[src/rtl/jpeg_pkg.sv]
// Shared definitions for the JPEG entropy-coded-segment bit packer:
// packer state encoding, marker/stuff byte values, maximum code length.
package jpeg_pkg;

    typedef enum logic [1:0] {
        ST_RUN   = 2'd0,
        ST_STUFF = 2'd1,
        ST_FLUSH = 2'd2
    } pack_state_e;

    localparam logic [7:0] JPEG_STUFF_BYTE    = 8'h00;
    localparam logic [7:0] JPEG_MARKER_PREFIX = 8'hFF;
    localparam int         MAX_LEN            = 16;

    // Ones filling the low (8-n) bits of a byte holding n valid bits.
    function automatic logic [7:0] pad_ones(input logic [2:0] n);
        return 8'hFF >> n;
    endfunction

endpackage

[src/rtl/jpeg_code_mask.sv]
// Clamps a Huffman code length to MAX_LEN and clears code bits above it.
// Ports: i_code/i_length raw input, o_code masked code, o_length clamped length.
module jpeg_code_mask #(
    parameter int MAX_LEN = jpeg_pkg::MAX_LEN
) (
    input  logic [MAX_LEN-1:0] i_code,
    input  logic [4:0]         i_length,
    output logic [MAX_LEN-1:0] o_code,
    output logic [4:0]         o_length
);

    assign o_length = (i_length > 5'(MAX_LEN)) ? 5'(MAX_LEN) : i_length;

    always_comb begin
        o_code = '0;
        for (int i = 0; i < MAX_LEN; i++) begin
            o_code[i] = i_code[i] && (i < int'(o_length));
        end
    end

endmodule

[src/rtl/jpeg_bit_packer.sv]
// Packs (code, length) pairs MSB-first into bytes with 0xFF/0x00 stuffing
// and 1-bit padding on flush.
// Ports: clock/reset (async high), in_* code stream (valid/ready),
// flush pulse, out_* byte stream (valid/ready), flush_done pulse,
// bit_count = bits held in the accumulator (including the byte on offer).
module jpeg_bit_packer #(
    parameter int MAX_LEN  = jpeg_pkg::MAX_LEN,
    parameter int ACC_W    = 32,
    parameter bit STUFF_EN = 1'b1
) (
    input  logic               clock,
    input  logic               reset,
    input  logic               in_valid,
    output logic               in_ready,
    input  logic [MAX_LEN-1:0] in_code,
    input  logic [4:0]         in_length,
    input  logic               flush,
    output logic               out_valid,
    input  logic               out_ready,
    output logic [7:0]         out_byte,
    output logic               flush_done,
    output logic [5:0]         bit_count
);

    import jpeg_pkg::*;

    pack_state_e        r_state;
    pack_state_e        r_ret;
    logic [ACC_W-1:0]   r_acc;
    logic [5:0]         r_cnt;
    logic               r_out_valid;
    logic [7:0]         r_out_byte;
    logic               r_flush_done;

    pack_state_e        w_state_nxt;
    pack_state_e        w_ret_nxt;
    logic [ACC_W-1:0]   w_acc_sh;
    logic [ACC_W-1:0]   w_acc_nxt;
    logic [5:0]         w_cnt_sh;
    logic [5:0]         w_cnt_nxt;
    logic [MAX_LEN-1:0] w_code;
    logic [4:0]         w_len;
    logic [6:0]         w_sh;
    logic               w_in_fire;
    logic               w_out_fire;
    logic               w_stuff_trig;
    logic               w_ov_nxt;
    logic [7:0]         w_ob_nxt;
    logic               w_fd_nxt;

    jpeg_code_mask #(
        .MAX_LEN (MAX_LEN)
    ) u_mask (
        .i_code   (in_code),
        .i_length (in_length),
        .o_code   (w_code),
        .o_length (w_len)
    );

    assign in_ready   = (r_state == ST_RUN) &&
                        (r_cnt <= 6'(ACC_W - MAX_LEN - 1));
    assign w_in_fire  = in_valid && in_ready;
    assign w_out_fire = r_out_valid && out_ready;

    // A data or pad byte of 0xFF leaving the packer needs a 0x00 behind it.
    assign w_stuff_trig = STUFF_EN && w_out_fire &&
                          (r_state != ST_STUFF) &&
                          (r_out_byte == JPEG_MARKER_PREFIX);

    always_comb begin
        w_state_nxt = r_state;
        w_ret_nxt   = r_ret;
        w_acc_sh    = r_acc;
        w_cnt_sh    = r_cnt;
        unique case (r_state)
            ST_RUN: begin
                if (w_out_fire) begin
                    w_acc_sh = r_acc << 8;
                    w_cnt_sh = r_cnt - 6'd8;
                end
                if (w_stuff_trig) begin
                    w_state_nxt = ST_STUFF;
                    w_ret_nxt   = flush ? ST_FLUSH : ST_RUN;
                end else if (flush) begin
                    w_state_nxt = ST_FLUSH;
                end
            end
            ST_STUFF: begin
                if (w_out_fire) begin
                    w_state_nxt = r_ret;
                end
            end
            ST_FLUSH: begin
                if (w_out_fire) begin
                    // A partial byte went out padded: nothing is left behind.
                    if (r_cnt >= 6'd8) begin
                        w_acc_sh = r_acc << 8;
                        w_cnt_sh = r_cnt - 6'd8;
                    end else begin
                        w_acc_sh = '0;
                        w_cnt_sh = '0;
                    end
                    if (w_stuff_trig) begin
                        w_state_nxt = ST_STUFF;
                        w_ret_nxt   = ST_FLUSH;
                    end
                end else if (r_cnt == 6'd0) begin
                    w_state_nxt = ST_RUN;
                end
            end
            default: begin
                w_state_nxt = ST_RUN;
            end
        endcase
    end

    // New code lands directly below the bits still held after any emit.
    assign w_sh = 7'(ACC_W) - {1'b0, w_cnt_sh} - {2'b0, w_len};

    always_comb begin
        w_acc_nxt = w_acc_sh;
        w_cnt_nxt = w_cnt_sh;
        if (w_in_fire) begin
            w_acc_nxt = w_acc_sh |
                        ({{(ACC_W-MAX_LEN){1'b0}}, w_code} << w_sh);
            w_cnt_nxt = w_cnt_sh + {1'b0, w_len};
        end
    end

    // Outputs are registered from the next state so they hold steady
    // while the downstream stalls.
    always_comb begin
        w_ov_nxt = 1'b0;
        w_ob_nxt = w_acc_nxt[ACC_W-1 -: 8];
        w_fd_nxt = 1'b0;
        unique case (w_state_nxt)
            ST_STUFF: begin
                w_ov_nxt = 1'b1;
                w_ob_nxt = JPEG_STUFF_BYTE;
            end
            ST_FLUSH: begin
                w_ov_nxt = (w_cnt_nxt != 6'd0);
                w_fd_nxt = (w_cnt_nxt == 6'd0);
                if (w_cnt_nxt < 6'd8) begin
                    w_ob_nxt = w_acc_nxt[ACC_W-1 -: 8] |
                               pad_ones(w_cnt_nxt[2:0]);
                end
            end
            default: begin
                w_ov_nxt = (w_cnt_nxt >= 6'd8);
            end
        endcase
    end

    always_ff @(posedge clock or posedge reset) begin
        if (reset) begin
            r_state      <= ST_RUN;
            r_ret        <= ST_RUN;
            r_acc        <= '0;
            r_cnt        <= '0;
            r_out_valid  <= 1'b0;
            r_out_byte   <= 8'h00;
            r_flush_done <= 1'b0;
        end else begin
            r_state      <= w_state_nxt;
            r_ret        <= w_ret_nxt;
            r_acc        <= w_acc_nxt;
            r_cnt        <= w_cnt_nxt;
            r_out_valid  <= w_ov_nxt;
            r_out_byte   <= w_ob_nxt;
            r_flush_done <= w_fd_nxt;
        end
    end

    assign out_valid  = r_out_valid;
    assign out_byte   = r_out_byte;
    assign flush_done = r_flush_done;
    assign bit_count  = r_cnt;

endmodule

[config.mk]
export PLATFORM = asap7
export DESIGN_NAME = jpeg_bit_packer
export DESIGN_NICKNAME = d
export VERILOG_FILES = /design/src/rtl/jpeg_pkg.sv /design/src/rtl/jpeg_code_mask.sv /design/src/rtl/jpeg_bit_packer.sv
export SDC_FILE = /design/constraint.sdc
export NUM_CORES = 1
export LEC_CHECK = 0
export BUFFER_PORTS_ARGS = -buffer_cell BUFx2_ASAP7_75t_R
export CAP_MARGIN = 20
export CORE_ASPECT_RATIO = 0.9
export CORE_MARGIN = 1
export CORE_UTILIZATION = 40
export CORNER = BC
export DETAILED_ROUTE_END_ITERATION = 6
export HOLD_SLACK_MARGIN = 3.0
export PLACE_DENSITY = 0.6
export SLEW_MARGIN = 20
export SYNTH_ARGS = -nofsm -noshare
export SYNTH_HDL_FRONTEND = slang
export SYNTH_SLANG_ARGS = --single-unit
export TNS_END_PERCENT = 5
[constraint.sdc]
# times in ps, capacitances in fF
create_clock -name clock -period 630 [get_ports clock]
set_clock_uncertainty 5 [all_clocks]
set_input_delay 0 -clock clock [delete_from_list [all_inputs] [get_ports clock]]
set_output_delay 0 -clock clock [all_outputs]
set_load 1 [all_outputs]
==> results of run 1 <==
power by group through the flow:
stage	clock network, mW	logic, mW	registers, mW
4_1_cts	0.0717	0.994	0.198
6_report	0.0713	1.00	0.198
5_1_grt	0.0748	1.04	0.201
3_5_place_dp	0	0.990	0.202
3_3_place_gp	0	0.989	0.200
2_1_floorplan	0	0.887	0.193
worst paths after layout:
path	startpoint	endpoint	slack, ps	depth (start not counted)
min	reset	r_acc[23]$_DFF_PP0_	2	5
max reg2reg	r_state[0]$_DFF_PP0_	out_byte[3]$_DFF_PP0_	80	15
min in group clock	in_code[15]	r_acc[26]$_DFF_PP0_	6	4
max in group asynchronous	reset	bit_count[5]$_DFF_PP0_	581	5
max	r_state[0]$_DFF_PP0_	out_byte[3]$_DFF_PP0_	80	15
min reg2reg	r_acc[2]$_DFF_PP0_	r_acc[2]$_DFF_PP0_	37	1
metrics by stage:
| step | total power [mW] | utilization (%) | hold WS (ps) |
|---|---|---|---|
| 2_1_floorplan | 1.08 | - | 15.2 |
| 3_3_place_gp | 1.19 | 43.8 | 30.9 |
| 3_5_place_dp | 1.19 | 43.8 | 31.1 |
| 4_1_cts | 1.26 | 44.6 | 3.88 |
| 5_1_grt | 1.32 | 44.6 | 5.78 |
| 6_report | 1.27 | 44.6 | 1.73 |
final cells by class:
class                      instances  area (um2)  share of cell area [%]
clock buffer                       6       0.685                   0.887
multi-input combinational        409        45.7                    59.1
timing repair buffer              55        4.08                    5.29
sequential                        51        19.3                    25.0
inverter                          53        2.36                    3.06
clock inverter                     2       0.190                   0.245
tap                               92        2.68                    3.47
tie                               51        2.23                    2.89
layer usage:
layer,GRT usage (%),share of wire [%]
M5,1.47,1.1
M6,0,0
M3,18.0,47
M7,0,0
M2,24.8,41
M4,1.39,10
worst register-to-register path, stage by stage, from the launching register on:
cell and delay, ps:
DFFASRHQNx1 67, INVx1 27, OR5x1 60, AND2x2 34, XNOR2x2 25, FAx1 18, FAx1 42, INVx1 29
NAND2x1 21, AOI211x1 12, OR4x1 34, AO22x2 48, OA211x2 51, AO221x1 27, AO221x2 28, OA21x2 17
synthesized netlist by cell type (2+ instances only):
| master | number |
|---|---|
| OA21x2 | 37 |
| FAx1 | 7 |
| AND4x1 | 15 |
| OAI21x1 | 5 |
| AND2x2 | 40 |
| AOI211x1 | 4 |
| AO32x1 | 15 |
| AO22x1 | 3 |
| AO221x1 | 27 |
| BUFx3 | 4 |
| OR5x1 | 2 |
| OA22x2 | 4 |
| AO21x1 | 49 |
| NAND2x1 | 22 |
| INVx2 | 3 |
| AOI22x1 | 3 |
| NOR2x1 | 11 |
| BUFx6f | 3 |
| OA221x2 | 2 |
| OA31x2 | 4 |
| INVx1 | 50 |
| OR3x1 | 16 |
| XNOR2x2 | 2 |
| OAI22x1 | 26 |
| DFFASRHQNx1 | 51 |
| BUFx2 | 28 |
| OR2x2 | 17 |
| AND3x1 | 40 |
| OR4x1 | 10 |
| AO211x2 | 5 |
| AOI21x1 | 3 |
| AO31x2 | 3 |
| OA211x2 | 26 |
| XOR2x2 | 2 |
| AND5x1 | 4 |
kinds of logic after synthesis:
logic type / after synthesis
compound gates: 218
xor+xnor: 4
fa+ha+maj: 7
buf+inv: 88
flops: 51
other cells: 1
simple gates: 180
flip-flops by register name, summed over array words and instances (netlist names):
| signal | count |
|---|---|
| r_state | 2 |
| r_acc | 32 |
| out_valid | 1 |
| r_ret | 1 |
| bit_count | 6 |
| flush_done | 1 |
| out_byte | 8 |
==> results.md, run 1 <==
- Outcome: complete, no violations
- Largest family of logic cells by synthesized area: compound AO/OA/AOI/OAI gates
- Synth Cell Area: 70.2 um2
- Max H-tree Level: 2
- Routed wl M3: 866 um
- Post-synthesis xor/xnor area fraction: 0.913%
- WS Path Type: flop to flop
- Crit-path cells: INVx1 > OR5x1 > AND2x2 > XNOR2x2 > FAx1 > FAx1 > INVx1 > NAND2x1 > AOI211x1 > OR4x1 > AO22x2 > OA211x2 > AO221x1 > AO221x2 > OA21x2
- M2 WL: 754 um
- First-pass GRT wire length: 2850 um
- Adder and majority gate portion of the synthesized area: 2.03%
- CTS tree: built
- CTS clk-pin slew, worst paths: 23 ps
- GRT overflow: 0
- Synth Instances: 549
- Hold Violations, Final: 0
- Leak: 40.7 nW
- Worst hold path type: input pin to asynchronous set/reset pin
- Yosys top cell area share: 27.5%
- Layout Nets: 659
- Post-synthesis area per instance: 0.128 um2
- Routed Antenna Nets: 0
- DRC: 0
- Total internal power: 0.635 mW
- Max cap viols: 0
- Combinational fraction of design power: 78.8%
- Minimum clock period: 550 ps
- Distinct cell type count after synthesis: 41
- Die Y: 14.6 um
- P_sw: 0.638 mW
- Diode count: 0
- Fin. max-slew vios: 0
- Critical Path Fanout Max: 32
- Cell at the slowest stage of the critical path: DFFASRHQNx1
- Setup Buffers After CTS: 0
- Share of cells above drive strength 1: 33.7%
- Clock latency on the worst-skew pair: 46 ps
- TritonCTS Buffers: 5
- Family with the most delay on the worst path: compound AO/OA/AOI/OAI gates
- Worst setup SP type: flop
- Post-CTS Resized: 0
- Yosys reg bits: 51
- Setup WS post-layout: 79.8 ps
- Drt total wl: 1830 um
- Measured slew at the worst slew-check pin: 219 ps
- Finished Cell Area: 77.2 um2
- Placed cell count: 703
- 1st-iter DRT viols: 218
- Yosys top cell by area: DFFASRHQNx1
- Net Sw Frac: 50.1%
- M4 wire len: 186 um
- RD Place Congestion: 0.639
- RSZ-0062 raised after global routing: false
- Place WS: 93.3 ps
- Number of synthesis warnings: 1
- Hold buffers post-CTS: 8
- CP required: 666 ps
- Initial core utilization: 40.6%
- Clock Power Share: 5.6%
- Maximum VDD drop: 3.32 mV
- Die width: 16.0 um
- Total core area: 173 um2
- CP peak stage delay: 67 ps
- CTS root buffer: BUFx4
- Synth Flop Type: DFFASRHQNx1
- Router iterations before antenna repair: 6
- Via count: 6017
- Most frequent cells in the layout: DFFASRHQNx1, TIEHIx1, INVx1, BUFx2, AO21x1
- Post-synthesis sequential area ratio: 27.5%
- Crit path DAT: 586 ps
- FILL cells: 913
- Port bufs: 42
- Largest net degree at the start of global routing: 52
- Sink Count: 51
- Wire length per cell: 2.54 um
- GRT Total Usage: 9.41%
- Total Neg Setup Slack: 0 ps
- Final Setup Violations: 0
- Period Utilization, post-route: 87.3%
- PwrDens: 16500 nW/um2
- Fmax: 1820 MHz
- Area contributors post-synth: DFFASRHQNx1, AO21x1, AO221x1, OAI22x1, OA21x2
- Setup crit end kind: flop
- Fraction of the mapped netlist area in simple logic gates: 23.4%
- HPWL after DPL: 1430 um
- Async SR Flop Fraction: 100%
- Cell area after placement: 75.8 um2
- Slew HR: 31.5%
- Number of cell rows: 46
- Top Ports: 43
- Final non-filler cell total: 719
- Vias in the first global route: 5180
- Post-synthesis compound-gate area fraction: 38.6%
- WP buf/inv: 2
- Synth-to-Final Area Change: 9.96%
- Vias per inst: 8.37
- Clk buf depth: 2
- Die area: 233 um2
- Power share of the sequential group: 15.6%
No activity file was read; power rests on OpenSTA's default activity.
==> inputs of run 2 (changes only) <==
- SYNTH_HIERARCHICAL: not set -> 1
- SYNTH_MINIMUM_KEEP_SIZE: not set -> 0
==> results.md, run 2 <==
- Die area: 227 um2
- Synth Instances: 554
- Die Y: 14.4 um
- Layout Nets: 661
- Minimum clock period: 448 ps
- Crit path DAT: 475 ps
- Top reg by flops: r_acc
- Initial core utilization: 41.0%
- CP endpoint: out_byte[5]$_DFF_PP0_
- RD Place Congestion: 0.594
- Period Utilization, post-route: 71.1%
- Finished Cell Area: 74.8 um2
- Worst reg2reg path depth: 13
- Outcome: complete, no violations
- Via count: 5475
- Async SR Flop Fraction: 100%
- PwrDens: 16400 nW/um2
- Critical Path Fanout Max: 14
- Max reg flops: 32
- WS Path Type: flop to flop
- CP Launch Point: r_state[1]$_DFF_PP0_
- CTS tree: built
- Yosys reg bits: 51
- First-pass GRT wire length: 2530 um
- Top Ports: 43
- Max H-tree Level: 2
- HPWL after DPL: 1220 um
- Top-count cell post-synth: AND2x2
- Maximum VDD drop: 3.21 mV
- Fin. max-slew vios: 0
- Synth Cell Area: 68.3 um2
- Yosys top cell by area: DFFASRHQNx1
- Synth-to-Final Area Change: 9.57%
- TritonCTS Buffers: 5
- Most common cell after layout, fill and taps aside: AND2x2
- Yosys top cell area share: 28.3%
- Worst setup SP type: flop
- Sink Count: 51
- Synth top cells by count: AND2x2, DFFASRHQNx1, INVx1
- CTS clk-pin slew, worst paths: 22 ps
- RSZ-0062 raised after global routing: false
- Post-synthesis sequential area ratio: 28.3%
- Area contributors post-synth: DFFASRHQNx1, AND2x2, OA211x2, AO21x1, NAND2x1
- Final Setup Violations: 0
- DRC: 0
- Router iterations before antenna repair: 4
- Drt total wl: 1610 um
- Worst r2r src: r_state[1]$_DFF_PP0_
- Routed Antenna Nets: 0
- Wire length per cell: 2.24 um
- Port bufs: 42
- Largest net degree at the start of global routing: 52
- CP required: 657 ps
- Total core area: 167 um2
- Slew HR: 56.8%
- Final core utilization: 44.9%
- Post-synthesis area per instance: 0.123 um2
- Vias in the first global route: 4769
- CTS root buffer: BUFx4
- Distinct cell type count after synthesis: 47
- Hold Violations, Final: 0
- Cell area after placement: 72.8 um2
- Die width: 15.8 um
- 1st-iter DRT viols: 165
- Worst reg2reg endpoint: out_byte[5]$_DFF_PP0_
- Setup crit end kind: flop
- Max cap viols: 0
- Measured slew at the worst slew-check pin: 138 ps
- R2r setup slk: 182 ps
- Number of synthesis warnings: 33
- Worst hold path type: input pin to flop
- Total Neg Setup Slack: 0 ps
- Most frequent cells in the layout: AND2x2, BUFx2, DFFASRHQNx1, TIEHIx1, INVx1
- Fmax: 2230 MHz
- Number of cell rows: 45
- Diode count: 0
- Share of cells above drive strength 1: 40.0%
- GRT Total Usage: 8.62%
- GRT overflow: 0
- Clk buf depth: 2
- Synth Flop Type: DFFASRHQNx1
- Leak: 43.2 nW
- Vias per inst: 7.60
- FILL cells: 933
- Clock latency on the worst-skew pair: 46 ps
==> run 2: changes by cell type in the layout (fill, tap and decap cells not counted), moves of 5 or more <==
cell and change:
OAI22x1 -25, AND2x2 +24, AO221x1 -21, NAND2x1 +19, OR3x1 +16, OA21x2 -13, OA211x2 +12, XNOR2x2 +10
AO21x1 -8, AND3x1 -5, BUFx2 +5
==> run 2: cell type report <==
| type | count | area (um2) | area share (%) |
|---|---|---|---|
| Clock buffer | 6 | 0.583 | 0.780 |
| Clock inverter | 2 | 0.146 | 0.195 |
| Inverter | 55 | 2.55 | 3.41 |
| Multi-Input combinational cell | 406 | 42.7 | 57.1 |
| Sequential cell | 51 | 19.3 | 25.8 |
| Tap cell | 90 | 2.62 | 3.51 |
| Tie cell | 51 | 2.23 | 2.98 |
| Timing Repair Buffer | 59 | 4.64 | 6.20 |
==> run 2: worst min path at each step <==
stage / from / end / depth (start not counted)
finish: in_length[0] / bit_count[0]$_DFF_PP0_ / 4
global route: in_code[0] / r_acc[0]$_DFF_PP0_ / 5
CTS: in_length[0] / bit_count[0]$_DFF_PP0_ / 4
detailed placement: in_valid / bit_count[4]$_DFF_PP0_ / 3
global placement: in_valid / bit_count[4]$_DFF_PP0_ / 3
floorplan: in_valid / bit_count[4]$_DFF_PP0_ / 2
==> run 2: per-stage QoR <==
stage | setup WS, ps | cells | power [mW] | hold WS [ps]
after floorplan | 206 | 604 | 1.07 | 6.95
after global placement | 196 | 698 | 1.15 | 29.0
after detailed placement | 189 | 698 | 1.16 | 28.9
after CTS | 184 | 718 | 1.22 | 3.71
after global routing | 166 | 720 | 1.27 | 4.74
final | 182 | 720 | 1.23 | 4.96
==> run 2: worst max-delay path, stage by stage (launching register included) <==
cell	delay, ps
DFFASRHQNx1	55
INVx1	17
AND4x1	46
OA21x2	30
XNOR2x2	26
AO221x2	28
NAND2x1	13
FAx1	61
AND3x1	33
AND2x2	31
AND3x1	30
AO32x1	25
AO22x1	18
AO21x1	12
==> run 2: report_power, final <==
group          internal [mW]  switching (mW)
combinational          0.448           0.495
sequential             0.185          0.0347
clock                 0.0229          0.0408
==> run 2: logic make-up after synthesis <==
kind of cell | count (synthesis) | synth area share [%]
flops | 51 | 28.3
compound gates | 160 | 27.3
fa+ha+maj | 6 | 1.79
xor+xnor | 17 | 4.06
buf+inv | 96 | 9.08
other cells | 1 | 0.0641
simple gates | 223 | 29.4
==> run 2: repair_timing <==
item	in CTS	in global routing
setup buffers	0	0
hold endpoints to repair	62	0
gates resized for setup	0	0
hold buffers	12	0
==> run 2: metal layers <==
layer / up-vias / track usage [%] / routed length, um / part of all wire [%]
M1: 2047 / - / - / -
M2: 3032 / 23.1 / 664 / 41
M3: 372 / 15.3 / 730 / 45
M4: 24 / 2.55 / 197 / 12
M5: 0 / 1.36 / 20 / 1.2
M6: 0 / 0 / 0 / 0
M7: - / 0 / 0 / 0
